### config.mk
export PLATFORM = ihp-sg13g2
export DESIGN_NAME = wb_burst_traffic_gen
export DESIGN_NICKNAME = d
export VERILOG_FILES = /design/src/rtl/wb_burst_traffic_gen.sv
export SDC_FILE = /design/constraint.sdc
export NUM_CORES = 1
export LEC_CHECK = 0
export BUFFER_PORTS_ARGS = -buffer_cell sg13g2_buf_2
export CAP_MARGIN = 10
export CORE_ASPECT_RATIO = 1.75
export CORE_MARGIN = 30
export CORE_UTILIZATION = 40
export CTS_CLUSTER_SIZE = 5
export DETAILED_ROUTE_END_ITERATION = 10
export PLACE_DENSITY = 0.67
export SLEW_MARGIN = 10
export SYNTH_ARGS = -nofsm -noshare
export SYNTH_HDL_FRONTEND = slang
export SYNTH_SLANG_ARGS = --single-unit
### constraint.sdc
create_clock -name wb_clk -period 1.75 [get_ports wb_clk]
set_clock_uncertainty 0.05 [all_clocks]
set_input_delay 0.35 -clock wb_clk [delete_from_list [all_inputs] [get_ports wb_clk]]
set_output_delay 0.35 -clock wb_clk [all_outputs]
set_load 0.005 [all_outputs]
### src/rtl/wb_burst_traffic_gen.sv
// wb_burst_traffic_gen
// Self-checking Wishbone B3 burst master. A run writes an address-derived
// pattern to a memory window in incrementing linear bursts, then reads the
// window back and counts every beat whose data differs from the pattern.
//
// Ports:
//   wb_clk   in   clock
//   wb_rst   in   synchronous active-high reset
//   start    in   one-cycle pulse launching a run (ignored while busy)
//   adr_o    out  [31:0] Wishbone address
//   dat_o    out  [31:0] write data (always the pattern for adr_o)
//   sel_o    out  [3:0]  byte selects, fixed 4'hf
//   cti_o    out  [2:0]  cycle type: 010 incrementing, 111 last beat
//   bte_o    out  [1:0]  burst type extension, fixed linear
//   we_o     out  write enable
//   cyc_o    out  bus cycle
//   stb_o    out  strobe
//   dat_i    in   [31:0] read data
//   ack_i    in   acknowledge
//   busy     out  run in progress
//   done     out  run finished, held until the next start
//   ok       out  valid with done: no read errors and no watchdog abort
//   timeout  out  sticky watchdog abort flag
//   err_cnt  out  [15:0] saturating count of read mismatches
module wb_burst_traffic_gen #(
   parameter logic [31:0] ADR_BASE     = 32'h0000_0000,
   parameter int          BURST_LEN    = 4,
   parameter int          NR_OF_BURSTS = 16,
   parameter logic [31:0] SEED         = 32'hA5A5_5A5A,
   parameter int          TIMEOUT      = 1024
) (
   input  logic        wb_clk,
   input  logic        wb_rst,
   input  logic        start,
   output logic [31:0] adr_o,
   output logic [31:0] dat_o,
   output logic [3:0]  sel_o,
   output logic [2:0]  cti_o,
   output logic [1:0]  bte_o,
   output logic        we_o,
   output logic        cyc_o,
   output logic        stb_o,
   input  logic [31:0] dat_i,
   input  logic        ack_i,
   output logic        busy,
   output logic        done,
   output logic        ok,
   output logic        timeout,
   output logic [15:0] err_cnt
);

   typedef enum logic [2:0] {IDLE, WR, WGAP, RD, RGAP, FIN} state_t;

   localparam logic [4:0]  LAST_BEAT  = 5'(BURST_LEN - 1);
   localparam logic [12:0] LAST_BURST = 13'(NR_OF_BURSTS - 1);
   localparam logic [31:0] LAST_WAIT  = 32'(TIMEOUT - 1);
   localparam logic [2:0]  CTI_INCR   = 3'b010;
   localparam logic [2:0]  CTI_END    = 3'b111;

   state_t      state;
   logic [4:0]  beat;
   logic [12:0] burst;
   logic [31:0] wait_cnt;

   logic        accept;
   logic [31:0] adr_next;
   logic [4:0]  beat_next;

   // Reference pattern; the two low address bits never reach the data.
   function automatic logic [31:0] pattern(input logic [31:0] a);
      return (a & 32'hFFFF_FFFC) ^ SEED;
   endfunction

   assign sel_o     = 4'hf;
   assign bte_o     = 2'b00;
   assign accept    = stb_o & ack_i;
   assign adr_next  = adr_o + 32'd4;
   assign beat_next = beat + 5'd1;

   // Whole controller: state, bus outputs, counters and status flags all
   // live in one registered block so every output comes straight off a flop.
   // dat_o always tracks pattern(adr_o), so it serves both as write data and
   // as the reference for the read compare.
   always_ff @(posedge wb_clk) begin
      if (wb_rst) begin
         state    <= IDLE;
         adr_o    <= ADR_BASE;
         dat_o    <= pattern(ADR_BASE);
         cti_o    <= 3'b000;
         we_o     <= 1'b0;
         cyc_o    <= 1'b0;
         stb_o    <= 1'b0;
         busy     <= 1'b0;
         done     <= 1'b0;
         ok       <= 1'b0;
         timeout  <= 1'b0;
         err_cnt  <= 16'd0;
         beat     <= 5'd0;
         burst    <= 13'd0;
         wait_cnt <= 32'd0;
      end else begin
         case (state)
            IDLE: begin
               if (start) begin
                  state    <= WR;
                  adr_o    <= ADR_BASE;
                  dat_o    <= pattern(ADR_BASE);
                  cti_o    <= (LAST_BEAT == 5'd0) ? CTI_END : CTI_INCR;
                  we_o     <= 1'b1;
                  cyc_o    <= 1'b1;
                  stb_o    <= 1'b1;
                  busy     <= 1'b1;
                  done     <= 1'b0;
                  ok       <= 1'b0;
                  timeout  <= 1'b0;
                  err_cnt  <= 16'd0;
                  beat     <= 5'd0;
                  burst    <= 13'd0;
                  wait_cnt <= 32'd0;
               end
            end

            // Both data phases share the beat handling; stb_o is always high
            // here, so a missing ack is a wait state for the watchdog.
            WR, RD: begin
               if (accept) begin
                  wait_cnt <= 32'd0;
                  adr_o    <= adr_next;
                  dat_o    <= pattern(adr_next);
                  if (state == RD && dat_i != pattern(adr_o) && err_cnt != 16'hffff)
                     err_cnt <= err_cnt + 16'd1;
                  if (beat == LAST_BEAT) begin
                     beat  <= 5'd0;
                     cyc_o <= 1'b0;
                     stb_o <= 1'b0;
                     cti_o <= 3'b000;
                     if (state == WR)
                        state <= WGAP;
                     else
                        state <= RGAP;
                  end else begin
                     beat  <= beat_next;
                     cti_o <= (beat_next == LAST_BEAT) ? CTI_END : CTI_INCR;
                  end
               end else if (wait_cnt == LAST_WAIT) begin
                  timeout <= 1'b1;
                  cyc_o   <= 1'b0;
                  stb_o   <= 1'b0;
                  cti_o   <= 3'b000;
                  state   <= FIN;
               end else begin
                  wait_cnt <= wait_cnt + 32'd1;
               end
            end

            // After the last write burst the address restarts at the base
            // for the read-back phase.
            WGAP: begin
               cyc_o    <= 1'b1;
               stb_o    <= 1'b1;
               cti_o    <= (LAST_BEAT == 5'd0) ? CTI_END : CTI_INCR;
               wait_cnt <= 32'd0;
               if (burst == LAST_BURST) begin
                  burst <= 13'd0;
                  we_o  <= 1'b0;
                  adr_o <= ADR_BASE;
                  dat_o <= pattern(ADR_BASE);
                  state <= RD;
               end else begin
                  burst <= burst + 13'd1;
                  state <= WR;
               end
            end

            RGAP: begin
               if (burst == LAST_BURST) begin
                  burst <= 13'd0;
                  state <= FIN;
               end else begin
                  burst    <= burst + 13'd1;
                  cyc_o    <= 1'b1;
                  stb_o    <= 1'b1;
                  cti_o    <= (LAST_BEAT == 5'd0) ? CTI_END : CTI_INCR;
                  wait_cnt <= 32'd0;
                  state    <= RD;
               end
            end

            // FIN does not look at start, so a pulse landing here is dropped.
            FIN: begin
               we_o  <= 1'b0;
               busy  <= 1'b0;
               done  <= 1'b1;
               ok    <= (err_cnt == 16'd0) && !timeout;
               state <= IDLE;
            end

            default: state <= IDLE;
         endcase
      end
   end

endmodule

Yosys cells after proc, flatten, opt, wreduce, memory -nomap -nowiden
Cells that the tools add are included.
{"block": "totals", "reg_bits": 142, "elab_cells": 121, "output_inout_bits": 96, "input_bits": 36}
{"block": "op_classes", "reduce_logical": 25, "eq_ne": 21, "mux": 53, "add_sub_neg": 5, "bitwise": 3}
{"operator": "$mux W32", "n": 9}
{"operator": "$pmux W32 S3", "n": 2}
{"operator": "$pmux W32 S4", "n": 1}
{"operator": "$mux W16", "n": 3}
{"operator": "$mux W3", "n": 12}
{"operator": "$add A32 B1 Y32 const B", "n": 1}
{"operator": "$add A32 B3 Y32 const B", "n": 1}
{"operator": "$eq A32 B10 Y1 const B", "n": 1}
{"operator": "$ne A32 B32 Y1", "n": 1}
{"operator": "$not A16 Y16", "n": 2}
{"operator": "$pmux W16 S2", "n": 1}
{"operator": "$mux W13", "n": 2}
{"operator": "$pmux W13 S2", "n": 1}
{"operator": "$pmux W3 S4", "n": 2}
{"operator": "$reduce_and A4 Y1", "n": 5}
{"operator": "$add A16 B1 Y16 const B", "n": 1}
{"operator": "$logic_not A16 Y1", "n": 1}
{"operator": "$ne A16 B16 Y1 const B", "n": 1}
{"operator": "$mux W5", "n": 3}
{"operator": "$ne A2 B2 Y1 const B", "n": 7}
{"operator": "$add A13 B1 Y13 const B", "n": 1}
{"operator": "$eq A13 B4 Y1 const B", "n": 1}
{"operator": "$eq A5 B2 Y1 const B", "n": 2}
{"operator": "$pmux W5 S2", "n": 1}
{"operator": "21 further kinds", "n": 45}

Depth between registers and ports, before layout
Gate-level depths: netlist (run 1).
{"block": "depth", "word_depth": 7, "mapped_depth": 11, "ltp_nobuf": 6}

Least setup slack after synthesis (run 1)
No wires, ideal clock.
{"block": "synth_timing", "path_kind": "reg2reg", "startpoint": "register adr_o[9]", "endpoint": "register adr_o[31]", "path_slack_ps": 122, "path_buffers": 2, "t_arrival_ps": 1460, "stages_incl_launch_ff": 9, "period_less_slack_ps": 1628, "cell_sequence": "dfrbpq_1 > buf_16 > nand4_1 > nor4_2 > and4_1 > buf_8 > and3_1 > xor2_1 > a21o_1"}
{"block": "synth_between", "elab_chain_cells": 3}
{"item": "start: declaration", "line_no": "35", "rtl": "output logic [31:0] adr_o,"}
{"item": "start signal: assignment", "line_no": "128", "rtl": "adr_o <= adr_next;"}
{"item": "$add A32 B3 Y32", "line_no": "77", "rtl": "assign adr_next = adr_o + 32'd4;"}
{"item": "$mux W32", "line_no": "126", "rtl": "if (accept) begin"}
{"item": "$pmux W32 S3", "line_no": "102", "rtl": "case (state)"}
No other way between the ends. The select of a mux whose other input is x is not followed.
A chain may end at the register's enable or synchronous reset.

Worst setup path after layout (run 1)
{"block": "layout_timing", "startpoint": "register burst[9]", "endpoint": "register adr_o[10]"}
{"block": "layout_between", "elab_chain_cells": 3}
{"item": "start: declaration", "line_no": "62", "rtl": "logic [12:0] burst;"}
{"item": "start signal: assignment", "line_no": "170", "rtl": "burst <= burst + 13'd1;"}
{"item": "start signal: assignment", "line_no": "180", "rtl": "burst <= burst + 13'd1;"}
{"item": "$eq A13 B4 Y1", "line_no": "163", "rtl": "if (burst == LAST_BURST) begin"}
{"item": "$ne A2 B2 Y1 (no source line)"}
{"item": "$reduce_and A4 Y1 (no source line)"}
No other way between the ends.

==> impl_results.md, run 1 <==
* Worst hold path class: in -> reg
* Pwr Density at 465 mW/mm^2
* Synth warn at 1
* Per-cell routed wire length at 26.3 um
* Root Driver: sg13g2_buf_8
* Via count of the routed design at 7371
* Slowest library cell on the worst path: sg13g2_and4_1
* Final period demand of the worst path at 1.68 ns
* Final HPWL DP at 26600 um
* Die outline width at 201 um
* Metal2 routed wirelength after detailed routing at 18400 um
* Synthesized area per cell at 14.8 um^2
* Total clock sinks at 122
* Post-cts hold buffer count at 0
* Count of buffers inserted at the top-level ports at 121
* Most numerous cell types in the synthesized netlist: 122 x sg13g2_dfrbpq_1, 95 x sg13g2_nor2_1, 84 x sg13g2_buf_1
* Most numerous cell on the critical path: sg13g2_nor4_1
* Seq/Total Area, Yosys at 42.8%
* Crit Path Max Fanout at 6
* Combinational family with the most area after synthesis: simple AND/OR/NAND/NOR gates
* Core outline area at 0.0346 mm^2
* Gp weighted congestion at 0.588
* Cell-by-cell trace of the critical path: nor4_1 > and4_1 > a21oi_1 > buf_1 > nor4_1 > xnor2_1 > nor2_1
* Clock latency on the worst-skew pair at 0.37 ns
* Kind of launch point of the worst setup path: flop
* Overall Global Routing Usage at 7.02%
* Vertical extent of the die at 307 um
* Antenna-violating nets left at 0
* Flip-flop and latch count after synthesis at 122
* Area share of the largest cell type after synthesis at 42.8%
* Initial antenna violation count at 0
* Pin count of the biggest net entering global routing at 17
* Maximum cell stage delay along the critical path at 0.31 ns
* Max VDD drop at 0.0133 V
* Buffer and inverter count on the worst path at 1
* Post-synthesis cell type with the largest combined area: sg13g2_dfrbpq_1
* PnR Total Power at 8080 uW
* Simple-gate portion of the synthesized area at 26.4%
* Number of nets in the final layout at 1279
* Relative area change from synthesis to final layout at 24.3%
* Data required time at the worst endpoint at 1.94 ns
* Cell family contributing the most delay on the critical path: simple AND/OR/NAND/NOR gates
* Vias per std cell at 5.91
* Slew at the pin closest to its max-slew limit at 0.300 ns
* Ratio of cells with drive above 1 in the final layout at 15.9%
* Critical Path Stages at 7
* Effective utilization at floorplan at 40.4%
* Total number of H-tree levels at 5
* Routed length on Metal4 at 1590 um
* Hold slack final at 0.140 ns
* Type of element capturing the critical path: flop
* Final Hold Fails at 0
* Leakage dissipation at 1.16 uW
* Total I/O pin count at 132
* Clock Pin Slew Worst Setup and Hold Paths at 0.02 ns
* Total Metal3 wirelength after detailed routing at 12800 um
* Status: finished with violations
* Number of well taps at 0
* Violated checks: fanout limit
* Number of antenna diodes at 0
* Count of final setup violators at 0
* Xor and xnor area share after synthesis at 7.90%
* Maximum capacitance violations at 0
* First-pass GRT wire length at 48900 um
* CTS tree: built
* Die outline area at 0.0618 mm^2
* Cells taking the most area after synthesis: sg13g2_dfrbpq_1 43%, sg13g2_xnor2_1 5.0%, sg13g2_nor2_1 4.9%
* Post-synthesis compound-gate area fraction at 12.1%
* Number of global-route vias before repair at 7001
* Initial DRC Count at 508
* Most frequently used flop master after synthesis: sg13g2_dfrbpq_1
* Buffer levels on the longest clock path at 3
* Total wirelength of the detailed-routed design at 32800 um
* Netlist area before placement at 0.0140 mm^2
* Final Max Tran Viols at 0
* Library cell with the highest instance count after synthesis: sg13g2_dfrbpq_1
* Multiplexer share of the synthesized area at 0.519%
* # rows at 65
* Total CTS buffers at 49
* Highest Clock Rate at 0.597 GHz
* Worst R2R Path Depth at 7
* CP arrival at 1.87 ns
* DRC Markers at 0
* Critical path class: reg -> reg
* Ratio of final minimum period to clock period at 95.7%
* Initial DRT Pass Iterations at 5
* Total gr overflow at 0
* Unique masters post-synth at 36
* Cells after Synth at 943
* Number of max-fanout violations in the final report at 1
* Max-slew headroom at 88.0%
* Worst hold path cell count at 2
## power by group
group	total (uW)	internal [uW]	switching, uW
clock	3810	2710	1100
combinational	477	161	316
sequential	3790	3770	18.5
## state kept, by name, indices dropped and copies added, names as in the netlist
register,cells
adr_o,30
beat,5
burst,13
busy,1
cti_o,2
dat_o,15
done,1
err_cnt,16
ok,1
state,3
stb_o,1
timeout,1
wait_cnt,32
we_o,1
## layout make-up
type / count / area [um^2]
fill: 2008 / 17200
clock buffer: 49 / 1500
sequential: 122 / 5980
multi-input combinational: 647 / 6580
tie: 132 / 958
timing repair buffer: 242 / 2040
clock inverter: 6 / 32.7
inverter: 49 / 267
## what timing repair did
action	in CTS	in global routing
gates resized for setup	1	6
pin swaps	0	6
setup buffers	0	3
endpoints found under the setup margin	3	12
endpoints found under the hold margin	0	0
## cell usage in the layout, fill, tap and decap left out, types with 26 or more instances in the layout
master,count
sg13g2_dfrbpq_1,119
sg13g2_o21ai_1,55
sg13g2_nand4_1,40
sg13g2_inv_1,55
sg13g2_nor4_1,32
sg13g2_nor3_1,30
sg13g2_nand3_1,26
sg13g2_nor2_1,95
sg13g2_buf_8,36
sg13g2_xor2_1,28
sg13g2_nand2_1,79
sg13g2_xnor2_1,48
sg13g2_tiehi,127
sg13g2_a21oi_1,70
sg13g2_buf_2,131
sg13g2_buf_1,108
## cells by family (layout without fill, tap and decap cells)
group                     Yosys count  in the layout
other                               2            132
AOI/OAI and AO/OA                 169            169
DFF                               122            122
muxes                               4              4
buffers and inverters             172            346
xor gates and xnor gates           76             76
and+or+nand+nor                   398            398
## routing by layer
| metal | track usage, % | up-vias | part of all wire [%] |
|---|---|---|---|
| Metal2 | 19.7 | 3381 | 56 |
| Metal3 | 9.34 | 233 | 39 |
| Metal1 | - | 3755 | - |
| Metal4 | 0.128 | 2 | 4.8 |
| Metal5 | 0 | - | 0.018 |
## per-stage QoR
stage          instances  setup TNS [ns]  area (um^2)  utilization, %  setup slack [ns]
6_report            1247               0        17400            50.3            0.0750
5_1_grt             1247        -0.00419        17400            50.3          -0.00419
4_1_cts             1244               0        17300            50.1            0.0711
3_5_place_dp        1189          -0.285        15800            45.6           -0.0806
3_3_place_gp        1189               0        15800            45.6            0.0108
2_1_floorplan       1073               0        14900               -             0.122
## path summary, 6_finish.rpt
check | start | endpoint | slack [ns]
hold / removal | wb_rst | we_o$_SDFFE_PP0P_ | 0.14
hold reg to reg | dat_o[24]$_SDFFE_PP1P_ | dat_o[24]$_SDFFE_PP1P_ | 0.24
setup reg to reg | burst[9]$_SDFFE_PP0P_ | adr_o[10]$_SDFFE_PP0P_ | 0.07
setup / recovery | burst[9]$_SDFFE_PP0P_ | adr_o[10]$_SDFFE_PP0P_ | 0.07
(Power assumes the default switching activity.)
==> inputs of run 2 (changes only) <==
--- a/config.mk
+++ b/config.mk
@@ -7,7 +7,6 @@
 export LEC_CHECK = 0
 export BUFFER_PORTS_ARGS = -buffer_cell sg13g2_buf_2
 export CAP_MARGIN = 10
-export CORE_ASPECT_RATIO = 1.75
 export CORE_MARGIN = 30
 export CORE_UTILIZATION = 40
 export CTS_CLUSTER_SIZE = 5
==> constraint.sdc (replaced) <==
create_clock -name wb_clk -period 1.75 [get_ports wb_clk]
set_clock_uncertainty 0.05 [all_clocks]
set_input_delay 0.175 -clock wb_clk [delete_from_list [all_inputs] [get_ports wb_clk]]
set_output_delay 0.175 -clock wb_clk [all_outputs]
set_load 0.005 [all_outputs]
==> impl_results.md, run 2 (synthesized netlist as in run 1, its figures left out) <==
* Effective utilization at floorplan at 40.5% (+0.070 points)
* Per-cell routed wire length at 26.0 um (-1.3%)
* Total I/O pin count at 132 (unchanged)
* Die outline area at 0.0610 mm^2 (-1.4%)
* Data required time at the worst endpoint at 1.95 ns (about the same)
* Final period demand of the worst path at 1.66 ns (-0.0132 ns)
* Clock Pin Slew Worst Setup and Hold Paths at 0.02 ns (about the same)
* Root Driver: sg13g2_buf_8
* Violated checks: fanout limit
* Number of flip-flops under the largest register name at 32 (unchanged)
* Biggest registers after layout: wait_cnt (32), adr_o (30), err_cnt (16)
* Max-slew headroom at 87.2% (-0.85 points)
* Worst hold path class: in -> reg
* Critical path class: reg -> reg
* CTS tree: built
* Initial DRC Count at 411 (-19%)
* Core outline area at 0.0345 mm^2 (-0.17%)
* Total Metal3 wirelength after detailed routing at 14500 um (+14%)
* Final Max Tran Viols at 0 (unchanged)
* Most frequent cells in the layout: 131 x sg13g2_buf_2, 127 x sg13g2_tiehi, 122 x sg13g2_dfrbpq_1
* Vertical extent of the die at 247 um (-20%)
* Routed length on Metal4 at 928 um (-41%)
* Clock latency on the worst-skew pair at 0.37 ns (about the same)
* Max VDD drop at 0.0106 V (-20%)
* Kind of launch point of the worst setup path: flop
* PnR Total Power at 8070 uW (-0.14%)
* Reg area at 0.00598 mm^2 (about the same)
* Total gr overflow at 0 (unchanged)
* Top register by number of flip-flops: wait_cnt
* Via count of the routed design at 7165 (-2.8%)
* Total number of H-tree levels at 5 (unchanged)
* Count of final setup violators at 0 (unchanged)
* DRC Markers at 0 (unchanged)
* Ratio of cells with drive above 1 in the final layout at 15.6% (-0.30 points)
* Number of global-route vias before repair at 7244 (+3.5%)
* Total CTS buffers at 49 (unchanged)
* Number of antenna diodes at 0 (unchanged)
* Pwr Density at 468 mW/mm^2 (+0.47%)
* First-pass GRT wire length at 49200 um (+0.60%)
* Number of well taps at 0 (unchanged)
* CP arrival at 1.86 ns (about the same)
* Leakage dissipation at 1.16 uW (about the same)
* Relative area change from synthesis to final layout at 23.6%
* Number of max-fanout violations in the final report at 1 (unchanged)
* Multi-input gate area in the final layout at 0.00657 mm^2 (-0.14%)
* Final Hold Fails at 0 (unchanged)
* Crit Path Max Fanout at 7 (+1)
* Metal2 routed wirelength after detailed routing at 16700 um (-9.2%)
* Filler cell count at 2016 (+0.40%)
* Final HPWL DP at 25400 um (-4.4%)
* Initial DRT Pass Iterations at 5 (unchanged)
* # rows at 49 (-25%)
* Buffer levels on the longest clock path at 3 (unchanged)
* Ratio of final minimum period to clock period at 95.0% (-0.75 points)
* Vias per std cell at 5.78 (-2.2%)
* Number of nets in the final layout at 1271 (-0.63%)
* Overall Global Routing Usage at 6.87% (-0.16 points)
* Uppermost signal routing layer after detailed routing: Metal5
* Slew at the pin closest to its max-slew limit at 0.321 ns (+0.0214 ns)
* Total wirelength of the detailed-routed design at 32200 um (-1.9%)
* Maximum capacitance violations at 0 (unchanged)
* Count of buffers inserted at the top-level ports at 121 (unchanged)
* Die outline width at 247 um (+23%)
* Pin count of the biggest net entering global routing at 17 (unchanged)
* Total clock sinks at 122 (unchanged)
* Gp weighted congestion at 0.600 (+2.0%)
* Antenna-violating nets left at 0 (unchanged)
* Initial antenna violation count at 0 (unchanged)
* Leading cell type in the layout, fill and taps excluded: sg13g2_buf_2
* Type of element capturing the critical path: flop
* Highest Clock Rate at 0.602 GHz (+0.79%)
* Status: finished with violations
* Hold slack final at 0.0877 ns (-0.0526 ns)
run 2: cell types whose count changed in the layout (fill, tap and decap cells not counted):
cell,before,now
sg13g2_buf_1,108,101
sg13g2_buf_8,36,33
sg13g2_dfrbpq_1,119,122
sg13g2_dfrbpq_2,3,0
sg13g2_and4_1,11,10
sg13g2_and4_2,0,1
sg13g2_buf_4,0,1
sg13g2_dlygate4sd3_1,0,1
sg13g2_nor4_1,32,33
sg13g2_nor4_2,6,5
run 2: critical path, stage by stage (launching register included):
cell and delay [ns]:
sg13g2_dfrbpq_1 0.27, sg13g2_nand4_1 0.24, sg13g2_or4_1 0.31, sg13g2_or4_1 0.30
sg13g2_or3_1 0.16, sg13g2_a21oi_1 0.11, sg13g2_a21o_1 0.09
run 2: what timing repair did:
item | CTS | global route
endpoints found under the hold margin | 1 | 0
resized for setup | 0 | 4
endpoints found under the setup margin | 0 | 16
setup buffers | 0 | 1
hold buffers | 1 | 0
run 2: final cells by class:
class / count / area share, %
multi-input combinational: 647 / 38.1
sequential: 122 / 34.6
timing repair buffer: 234 / 11.3
clock buffer: 49 / 8.71
tie: 132 / 5.55
inverter: 49 / 1.54
clock inverter: 6 / 0.189
run 2: metal layers:
metal | GRT usage (%) | vias up
Metal3 | 11.3 | 159
Metal4 | 0.113 | 2
Metal5 | 0 | -
Metal2 | 16.6 | 3265
Metal1 | - | 3739
run 2: power by group:
group	switching, uW	total, uW	internal, uW
Sequential	19.8	3790	3770
Clock	1100	3820	2710
Combinational	308	460	152
Total	1430	8070	6640
run 2: worst paths after layout:
| kind | start | to | slack, ns | cells after the start |
|---|---|---|---|---|
| worst max-delay path | adr_o[4]$_SDFFE_PP0P_ | adr_o[23]$_SDFFE_PP0P_ | 0.09 | 6 |
| worst min-delay path | start | ok$_SDFFE_PP0P_ | 0.09 | 4 |
| worst max register to register | adr_o[4]$_SDFFE_PP0P_ | adr_o[23]$_SDFFE_PP0P_ | 0.09 | 6 |
| worst min register to register | dat_o[24]$_SDFFE_PP1P_ | dat_o[24]$_SDFFE_PP1P_ | 0.24 | 2 |
run 2: metrics by stage:
step                utilization (%)  area [um^2]  cells  TNS [ns]  setup WS, ns
floorplan                         -        14900   1073         0         0.122
global placement               45.5        15700   1182         0         0.122
detailed placement             45.5        15700   1182         0         0.108
CTS                            50.0        17200   1238         0        0.0852
global route                   50.0        17300   1239    -0.145       -0.0345
finish                         50.0        17300   1239         0        0.0881
